===== config.mk =====
export PLATFORM = ihp-sg13g2
export DESIGN_NAME = phase_timer
export DESIGN_NICKNAME = d
export VERILOG_FILES = /design/src/rtl/phase_timer.sv
export SDC_FILE = /design/constraint.sdc
export NUM_CORES = 1
export LEC_CHECK = 0
export BUFFER_PORTS_ARGS = -buffer_cell sg13g2_buf_1
export CAP_MARGIN = 20
export CORE_MARGIN = 18
export CORE_UTILIZATION = 31
export CTS_CLUSTER_SIZE = 6
export DETAILED_ROUTE_END_ITERATION = 8
export PLACE_DENSITY_LB_ADDON = 0.12
export SYNTH_ARGS = -nofsm -noshare
export SYNTH_HDL_FRONTEND = slang
export SYNTH_SLANG_ARGS = --single-unit

===== constraint.sdc =====
create_clock -name clk -period 1.4 [get_ports clk]
set_clock_uncertainty 0.1 [all_clocks]
set_input_delay 0.14 -clock clk [delete_from_list [all_inputs] [get_ports clk]]
set_output_delay 0.14 -clock clk [all_outputs]
set_load 0.03 [all_outputs]

===== src/rtl/phase_timer.sv =====
// Prescaled down-counting phase timer with one-shot / auto-reload modes and a one-cycle roll pulse.
// Optional hold input is enabled by defining TIMER_HOLD_EN.
module phase_timer #(
    parameter int WIDTH      = 7,
    parameter int PRESCALE_W = 8
) (
    input  logic                  clk,
    input  logic                  reset,
    input  logic                  start,
    input  logic                  stop,
    input  logic                  periodic,
`ifdef TIMER_HOLD_EN
    input  logic                  hold,
`endif
    input  logic [WIDTH-1:0]      duration,
    input  logic [PRESCALE_W-1:0] presc,
    output logic [WIDTH-1:0]      count,
    output logic                  busy,
    output logic                  tick,
    output logic                  roll
);

    typedef enum logic {
        IDLE = 1'b0,
        RUN  = 1'b1
    } state_t;

    localparam logic [WIDTH-1:0]      CNT_ZERO  = '0;
    localparam logic [WIDTH-1:0]      CNT_ONE   = {{(WIDTH-1){1'b0}}, 1'b1};
    localparam logic [PRESCALE_W-1:0] PRE_ZERO  = '0;
    localparam logic [PRESCALE_W-1:0] PRE_ONE   = {{(PRESCALE_W-1){1'b0}}, 1'b1};

    state_t                  state_q, state_d;
    logic [WIDTH-1:0]        count_q, count_d;
    logic [WIDTH-1:0]        dur_q, dur_d;
    logic [PRESCALE_W-1:0]   presc_q, presc_d;
    logic [PRESCALE_W-1:0]   pcnt_q, pcnt_d;
    logic                    periodic_q, periodic_d;
    logic                    roll_q, roll_d;
    logic                    hold_w;

`ifdef TIMER_HOLD_EN
    assign hold_w = hold;
`else
    assign hold_w = 1'b0;
`endif

    // A held timer neither ticks nor expires.
    assign tick  = (state_q == RUN) && !hold_w && (pcnt_q == presc_q);
    assign count = count_q;
    assign busy  = (state_q == RUN);
    assign roll  = roll_q;

    always_comb begin
        state_d    = state_q;
        count_d    = count_q;
        dur_d      = dur_q;
        presc_d    = presc_q;
        pcnt_d     = pcnt_q;
        periodic_d = periodic_q;
        roll_d     = 1'b0;

        if (stop) begin
            // Stop outranks start even in IDLE, where it simply swallows the start.
            if (state_q == RUN) begin
                state_d = IDLE;
                pcnt_d  = PRE_ZERO;
            end
        end else if (start) begin
            dur_d      = duration;
            presc_d    = presc;
            periodic_d = periodic;
            pcnt_d     = PRE_ZERO;
            if (duration == CNT_ZERO) begin
                state_d = IDLE;
                count_d = CNT_ZERO;
                roll_d  = 1'b1;
            end else begin
                state_d = RUN;
                count_d = duration;
            end
        end else if (state_q == RUN && !hold_w) begin
            if (tick) begin
                pcnt_d = PRE_ZERO;
                if (count_q > CNT_ONE) begin
                    count_d = count_q - CNT_ONE;
                end else begin
                    roll_d = 1'b1;
                    if (periodic_q) begin
                        count_d = dur_q;
                    end else begin
                        count_d = CNT_ZERO;
                        state_d = IDLE;
                    end
                end
            end else begin
                pcnt_d = pcnt_q + PRE_ONE;
            end
        end
    end

    always_ff @(posedge clk or posedge reset) begin
        if (reset) begin
            state_q    <= IDLE;
            count_q    <= CNT_ZERO;
            dur_q      <= CNT_ZERO;
            presc_q    <= PRE_ZERO;
            pcnt_q     <= PRE_ZERO;
            periodic_q <= 1'b0;
            roll_q     <= 1'b0;
        end else begin
            state_q    <= state_d;
            count_q    <= count_d;
            dur_q      <= dur_d;
            presc_q    <= presc_d;
            pcnt_q     <= pcnt_d;
            periodic_q <= periodic_d;
            roll_q     <= roll_d;
        end
    end

endmodule


Word-level counts from Yosys, hierarchy flattened
Cells that the tools add are included.
W data, S select, Z words.
{ "op_classes": {"n_mul": 0, "reduce_logical": 7, "eq_ne": 2, "n_addsub": 2, "mux": 24, "n_div": 0, "bitwise": 1, "order_cmp": 1, "n_shift": 0} }
{ "ops": {"columns": ["op", "n"], "rows": [
  ["$mux W7", 6],
  ["$mux W8", 5],
  ["$mux W1", 13],
  ["$add A8 B1 Y8 const B", 1],
  ["$eq A8 B8 Y1", 1],
  ["$gt A7 B1 Y1 const B", 1],
  ["$logic_not A7 Y1", 1],
  ["$sub A7 B1 Y7 const B", 1],
  ["$reduce_and A2 Y1", 2],
  ["$reduce_bool A2 Y1", 2],
  ["$reduce_and A3 Y1", 1],
  ["$ne A2 B1 Y1 const B", 1],
  ["$logic_and A1 B1 Y1", 1],
  ["$not A1 Y1", 1]
]} }
{ "totals": {"inputBits": 20, "mem_bits_ro": 0, "ramBits": 0, "register_bits": 33, "latch_bits": 0, "mem_count": 0} }

Logic depth before layout (Yosys ltp)
Gate-level depths: netlist of the first run.
{ "depth": {"depth_word": 6, "depth_mapped": 7, "mapped_depth_nobuf": 6} }

Least setup slack after synthesis of the first run
OpenSTA, ideal clock, no wires.
{ "synth_timing": {"path_type": "register -> register", "from": "reg count_q[5], in the netlist count[5]", "to": "reg count_q[2], in the netlist count[2]", "required_ps": 1163, "setup_time_ps": 137, "path_stages_with_launch": 6, "setup_slack_ps": 159, "arrival_ps": 1004, "cell_sequence": "dfrbpq_1 > nor4_2 > nand2_2 > o21ai_1 > and4_1 > a221oi_1"} }
{ "synth_between": {"elab_chain_cells": 5} }
{ "synth_lines": {"columns": ["item", "line_no", "source"], "rows": [
  ["start: declaration", "34", "logic [WIDTH-1:0] count_q, count_d;"],
  ["start signal: assignment", "113", "count_q <= count_d;"],
  ["$gt A7 B1 Y1", "85", "if (count_q > CNT_ONE) begin"],
  ["$mux W7", "85", null],
  ["$mux W7", "83", "if (tick) begin"],
  ["$mux W7", "82", "end else if (state_q == RUN && !hold_w) begin"],
  ["$mux W7", "69", "end else if (start) begin"]
]} }
No other way between the ends. The select of a mux whose other input is x is not followed.
A chain may end at the register's enable or synchronous reset.

Worst setup path in the final report of the first run
{ "layout_timing": {"from": "reg pcnt_q[6]", "to": "reg roll_q, in the netlist roll"} }
{ "layout_between": {"elab_chain_cells": 6} }
{ "layout_lines": {"columns": ["item", "line_no", "source"], "rows": [
  ["start: declaration", "37", "logic [PRESCALE_W-1:0] pcnt_q, pcnt_d;"],
  ["start signal: assignment", "116", "pcnt_q <= pcnt_d;"],
  ["$eq A8 B8 Y1", "49", "assign tick = (state_q == RUN) && !hold_w && (pcnt_q == presc_q);"],
  ["$logic_and A1 B1 Y1", "49", null],
  ["$mux W1", "83", null],
  ["$mux W1", "82", null],
  ["$mux W1", "69", null],
  ["$mux W1", "63", "if (stop) begin"],
  ["via roll_d", "39", "logic roll_q, roll_d;"],
  ["end signal: assignment", "118", "roll_q <= roll_d;"],
  ["end: declaration", "39", null]
]} }
The timed path passes the listed nets, and every way through them passes these cells.

==> out/summary.txt, run 1 <==
Total CTS buffers: 9
Crit path max fanout: 5
Placed insts: 257
Synth top area cells: dfrbpq_1 (48%), mux2_1 (7.0%), o21ai_1 (5.7%)
Vias in the first global route: 1872
Crit path max-delay family: simple AND/OR/NAND/NOR gates
P_sw: 0.0004661 W
Max Root-Sink Buffers: 2
Seq pwr share: 0.641
CTS root buf: buf_4
Yosys top cell area share: 0.4796
Initial cell density of the core: 0.3186
Total global routing overflow: 0
Final Cycle Share: 0.9273
Die Y-Extent: 140.3 um
Mapped Avg Cell Area: 16.61 um^2
Seq cells post-synth: 33
Antenna-violating nets left: 0
Pins over their fanout limit: 0
Non-Filler Instances: 285
Max_cap viols: 0
Xor/xnor share of the synthesized area: 0.04306
Peak Freq: 770.3 MHz
Clk pwr share: 0.225
Yosys cell types: 29
Metal4 wire len: 92 um
Worst-Skew Late Latency: 0.23 ns
# clock sinks: 33
Synth Flop Type: dfrbpq_1
# Taps: 0
Worst Hold Class: in2reg
RD Place Congestion: 0.4850
Largest net degree at the start of global routing: 9
Worst stage delay on the critical path: 0.19 ns
I/O Pins: 30
Initial antenna violation count: 0
R2r setup slk: 0.10 ns
Synthesis-to-finish area growth: 22.82%
WL Metal2: 3959 um
FP Rows: 27
Hold path start: duration[0]
Routed Metal3 length: 3618 um
Mean routed wirelength per cell: 26.91 um
Die area: 19680 um^2
Crit path kind: reg2reg
Startpoint types: flip-flop
Total GRT Usage: 0.05751
Iteration-0 DRC Markers: 123
Most used cell, CP: nand4_1
Setup violators final: 0
Synth area leader: dfrbpq_1
Post-route DRC: 0
Buf/Inv on CP: 3
PD cells: 535.9 nW/um^2
Slowest-stage cell, CP: dfrbpq_1
Setup crit end kind: flip-flop
Largest family of logic cells by synthesized area: simple AND/OR/NAND/NOR gates
Internal power: 0.001752 W
Clk slew on worst S/H paths: 0.04 ns
Critical Path RT: 1.40 ns
Crit-path cells: xor2_1 -> nor4_2 -> nand4_1 -> buf_2 -> inv_4 -> buf_4 -> nand4_1 -> a21oi_1
Maximum VDD drop: 8.098 mV
Final Critical Period: 1.298 ns
R2R Path End: roll
IO Port Bufs: 29
Simple-gate share of the synthesized area: 0.2320
H-tree depth: 3
Core Region: 10580 um^2
CTS tree: done
Syn nets: 223
Post-synthesis mux area share: 0.06997
Die Width: 140.3 um
Via/cell ratio: 6.186
Comb power frac: 0.134
Post-synthesis cell count: 203
Fraction of layout cells with a size suffix above 1: 0.08772
Leakage power: 415.5 nW
WL final: 7670 um
Drt pass-1 iters: 4
N_diodes: 0
Slew headroom: 0.8892
Sw frac: 0.2100
Critical R2R Launch: pcnt_q[6]
Hold slack: 0.01119 ns
Pins Over Slew Limit: 0
Post-DP HPWL: 5847 um
Vias: 1763
Compound-cell area share of the yosys netlist: 0.1232
Worst-Margin Slew: 0.2779 ns
Cell depth of the worst flop-to-flop path: 8
Levels on crit path: 8
Status: completed
Critical Path AT: 1.30 ns
WHS Endpoint: dur_q[0]
Ys Warns: 1
Post-Syn Area: 3371 um^2
Hold Violations, Final: 0
Hold path depth: 3
First-pass GRT wire length: 12170 um
Sequential share of the synthesized area: 0.4796
Nets: 300
# fillers: 704
power by group through the flow:
stage               registers, W  logic, W  clock network [W]
floorplan                0.00145  0.000155                  0
global placement         0.00144  0.000280                  0
detailed placement       0.00144  0.000279                  0
CTS                      0.00142  0.000294           0.000511
global route             0.00143  0.000328           0.000563
finish                   0.00142  0.000296           0.000499
worst register-to-register path, delay by kind of cell, from the launching register on:
kind | cells | stage delay, ns
compound gates | 1 | 0.10
xor+xnor | 1 | 0.11
buf+inv | 3 | 0.29
flops | 1 | 0.19
simple gates | 3 | 0.38
cell usage after synthesis, types with 2 or more instances:
cell	n
inv_1	15
buf_1	5
or4_1	2
and4_1	6
xnor2_1	3
a21o_1	4
nor4_1	8
a22oi_1	4
nor3_1	5
xor2_1	7
nand3_1	5
nand2b_1	4
dfrbpq_1	33
nand2_1	18
mux2_1	13
nand4_1	9
a221oi_1	4
nor4_2	2
buf_2	3
o21ai_1	21
nor2b_1	2
a21oi_1	8
nor2_1	16
what timing repair did:
item	in CTS	in global routing
resized for setup	2	8
pin swaps	1	2
setup buffers	2	2
hold endpoints to repair	8	1
setup endpoints to repair	1	13
hold buffers	8	1
gates cloned	0	0
final cells by class:
type / instances / area (um^2) / area share
Multi-Input combinational cell: 145 / 1593 / 0.3847
Timing Repair Buffer: 75 / 667.7 / 0.1613
Inverter: 16 / 92.53 / 0.02235
Sequential cell: 33 / 1618 / 0.3909
Clock inverter: 7 / 38.10 / 0.009202
Clock buffer: 9 / 130.6 / 0.03155
registers in the layout, indices dropped and copies added, names as in the netlist:
signal      flops
busy            1
count           7
pcnt_q          8
periodic_q      1
roll            1
presc_q         8
dur_q           7
kinds of logic after synthesis:
group           Yosys count
compound gates           41
buf+inv                  25
simple gates             81
xor+xnor                 10
flops                    33
mux                      13
routing by layer:
layer / global-route usage / part of all wire / vias up
Metal3: 0.09243 / 0.47 / 24
Metal5: 0 / 0 / -
Metal1: - / - / 920
Metal4: 0.0002383 / 0.012 / 0
Metal2: 0.1434 / 0.52 / 819
placed cells by master (no fill, tap or decap), types with 2 or more instances in the layout:
cell type       n
buf_1          57
dfrbpq_1       32
inv_1          22
o21ai_1        21
nand2_1        18
nor2_1         16
mux2_1         13
buf_4          11
nand4_1         9
dlygate4sd3_1   9
a21oi_1         8
nor4_1          8
xor2_1          7
and4_1          6
buf_2           6
nand3_1         5
a22oi_1         4
a21o_1          4
a221oi_1        4
nand2b_1        4
xnor2_1         3
nor3_1          3
nor2b_1         2
nor4_2          2
or4_1           2
nor3_2          2
metrics by stage:
step / setup slack [ns] / total power [W] / TNS, ns / util / instance area (um^2)
2_1_floorplan: 0.1588 / 0.001607 / 0 / - / 3371
3_3_place_gp: 0.04973 / 0.001716 / 0 / 0.3543 / 3749
3_5_place_dp: 0.06334 / 0.001716 / 0 / 0.3543 / 3749
4_1_cts: 0.03471 / 0.002229 / 0 / 0.3839 / 4062
5_1_grt: -0.004305 / 0.002323 / -0.004305 / 0.3913 / 4140
6_report: 0.1018 / 0.002219 / 0 / 0.3913 / 4140
how the worst max path moves through the flow:
| stage | end | slack [ns] | from |
|---|---|---|---|
| floorplan | count[2] | 0.16 | count[5] |
| global placement | pcnt_q[3] | 0.05 | pcnt_q[4] |
| detailed placement | pcnt_q[1] | 0.06 | pcnt_q[4] |
| CTS | tick | 0.03 | pcnt_q[6] |
| global route | count[5] | -0.004 | pcnt_q[4] |
| finish | roll | 0.10 | pcnt_q[6] |
No activity file was read; power rests on OpenSTA's default activity.
==> run 2, diff against run 1 <==
- clock period: 1.4 -> 1.29 ns (I/O delays scaled with it)
==> run 2 against run 1 <==
The flow now finishes with violations (negative setup slack). Maximum frequency is 3.3% lower. Final area up 5.4%. Non-clock buffer count up 13. Core utilization up 2.1 points. Clock power increased by 10%. Register-to-register slack lost 0.15 ns. Global-route usage decreased by 0.18 points. Highest routed layer unchanged.
==> out/summary.txt, run 2 (synthesis gave the netlist of run 1 again) <==
Status: finished with violations
Failing checks: negative setup slack
R2R Path End: pcnt_q[0]
Total CTS buffers: 9 (unchanged)
Iteration-0 DRC Markers: 110 (-11%)
Setup crit end kind: flip-flop
Total GRT Usage: 0.05576 (-0.001752)
Pins Over Slew Limit: 0 (unchanged)
Max_cap viols: 0 (unchanged)
Die area: 19680 um^2 (unchanged)
WL final: 7507 um (-2.1%)
Mean routed wirelength per cell: 25.19 um (-6.4%)
Final Critical Period: 1.343 ns (+0.04482 ns)
IO Port Bufs: 29 (unchanged)
Initial cell density of the core: 0.3186 (unchanged)
PD cells: 555.5 nW/um^2 (+3.7%)
Sw frac: 0.2109 (+0.0008644)
Antenna-violating nets left: 0 (unchanged)
Max Root-Sink Buffers: 2 (unchanged)
Slew headroom: 0.8918 (+0.002638)
WHS Endpoint: dur_q[3]
Worst Hold Class: in2reg
Drt pass-1 iters: 4 (unchanged)
Vias: 1811 (+2.7%)
R2r setup slk: -0.05 ns (-0.15 ns)
Setup ws final: -0.05299 ns (-0.1548 ns)
Post-route DRC: 0 (unchanged)
Largest regs: pcnt_q x8, presc_q x8
Synthesis-to-finish area growth: 29.49%
Clk pwr share: 0.227 (+0.002)
Critical R2R Launch: presc_q[6]
Setup violators final: 8 (+8)
Initial antenna violation count: 0 (unchanged)
Seq pwr share: 0.636 (-0.005)
Design Area, Final: 4365 um^2 (+5.4%)
Startpoint types: flip-flop
Crit path kind: reg2reg
FP Rows: 27 (unchanged)
Via/cell ratio: 6.077 (-1.8%)
Worst-Skew Late Latency: 0.24 ns (about the same)
Cell depth of the worst flop-to-flop path: 9 (+1)
RD Place Congestion: 0.4870 (+0.41%)
CTS tree: done
Post-DP HPWL: 5707 um (-2.4%)
Worst-Margin Slew: 0.2713 ns (-0.006613 ns)
H-tree depth: 3 (unchanged)
Core Region: 10580 um^2 (unchanged)
CTS root buf: buf_4
Die Width: 140.3 um (unchanged)
Hold Violations, Final: 0 (unchanged)
N_diodes: 0 (unchanged)
Leakage power: 407.4 nW (-1.9%)
Die Y-Extent: 140.3 um (unchanged)
Clk slew on worst S/H paths: 0.04 ns (about the same)
Total global routing overflow: 0 (unchanged)
Hold slack: 0.008579 ns (-0.002607 ns)
Internal power: 0.001913 W (+9.2%)
P_sw: 0.0005115 W (+9.7%)
# Taps: 0 (unchanged)
Fraction of layout cells with a size suffix above 1: 0.1040 (+0.01631)
Commonest non-fill, non-tap cell in the layout: buf_1
Crit path max fanout: 5 (unchanged)
Critical Path RT: 1.31 ns (-0.09 ns)
Peak Freq: 744.6 MHz (-3.3%)
# clock sinks: 33 (unchanged)
Most frequent cells in the layout: buf_1 (65), dfrbpq_1 (31), inv_1 (22)
Largest net degree at the start of global routing: 9 (unchanged)
I/O Pins: 30 (unchanged)
Critical Path AT: 1.36 ns (+0.06 ns)
Final Cycle Share: 1.041 (+0.1138)
Hold path start: duration[3]
Maximum VDD drop: 3.310 mV (-59%)
Vias in the first global route: 1929 (+3.0%)
Hold path depth: 2 (-1)
Nets: 313 (+4.3%)
Pins over their fanout limit: 0 (unchanged)
RSZ-0062 raised after global routing: true
Comb power frac: 0.137 (+0.003)
Area after DPL: 3852 um^2 (+2.8%)
First-pass GRT wire length: 12010 um (-1.3%)
run 2: final cells by class:
cell class / instances / area [um^2]
inverter: 16 / 92.53
clock buffer: 9 / 130.6
fill: 681 / 6216
multi-input combinational: 145 / 1602
timing repair buffer: 88 / 881.8
clock inverter: 7 / 38.10
sequential: 33 / 1620
run 2: worst max-delay path, cell delays in order, from the launching register on:
cell and delay [ns]:
dfrbpq_1 0.19, xor2_1 0.11, nor4_2 0.15, nand4_1 0.13, buf_2 0.12, inv_4 0.04, buf_1 0.12, buf_2 0.11
nor4_1 0.05, a21o_1 0.11
run 2: layer usage:
metal / up-vias / wire, um / track usage / part of all wire
Metal5: - / 0 / 0 / 0
Metal4: 0 / 98 / 0 / 0.013
Metal3: 30 / 3497 / 0.09027 / 0.47
Metal2: 841 / 3911 / 0.1384 / 0.52
Metal1: 940 / - / - / -
run 2: timing repair:
| item | CTS | global route |
|---|---|---|
| setup endpoints to repair | 11 | 18 |
| hold endpoints to repair | 10 | 0 |
| pin swaps | 4 | 6 |
| hold buffers | 10 | 0 |
| setup buffers | 3 | 4 |
| gates resized for setup | 16 | 4 |
run 2: how the worst max path moves through the flow:
| stage | from | endpoint | slack (ns) |
|---|---|---|---|
| CTS | pcnt_q[1] | tick | -0.12 |
| global route | presc_q[6] | tick | -0.15 |
| floorplan | count[5] | count[2] | 0.05 |
| finish | presc_q[6] | pcnt_q[0] | -0.05 |
| global placement | pcnt_q[6] | count[1] | -0.009 |
| detailed placement | presc_q[6] | count[2] | -0.06 |
run 2: through the flow:
stage / worst slack [ns] / total power [W] / instances / setup TNS (ns) / utilization
2_1_floorplan: 0.04883 / 0.001744 / 203 / 0 / -
3_3_place_gp: -0.009064 / 0.001873 / 266 / -0.01968 / 0.3640
3_5_place_dp: -0.06281 / 0.001868 / 266 / -0.2281 / 0.3640
4_1_cts: -0.1226 / 0.002443 / 295 / -0.7765 / 0.4069
5_1_grt: -0.1533 / 0.002537 / 298 / -1.845 / 0.4126
6_report: -0.05299 / 0.002425 / 298 / -0.2433 / 0.4126
run 2: power by group through the flow:
stage	registers (W)	clock network, W	logic, W
after floorplan	0.00158	0	0.000169
after global placement	0.00156	0	0.000314
after detailed placement	0.00156	0	0.000309
after CTS	0.00154	0.000565	0.000334
after global routing	0.00155	0.000620	0.000367
final	0.00154	0.000550	0.000332
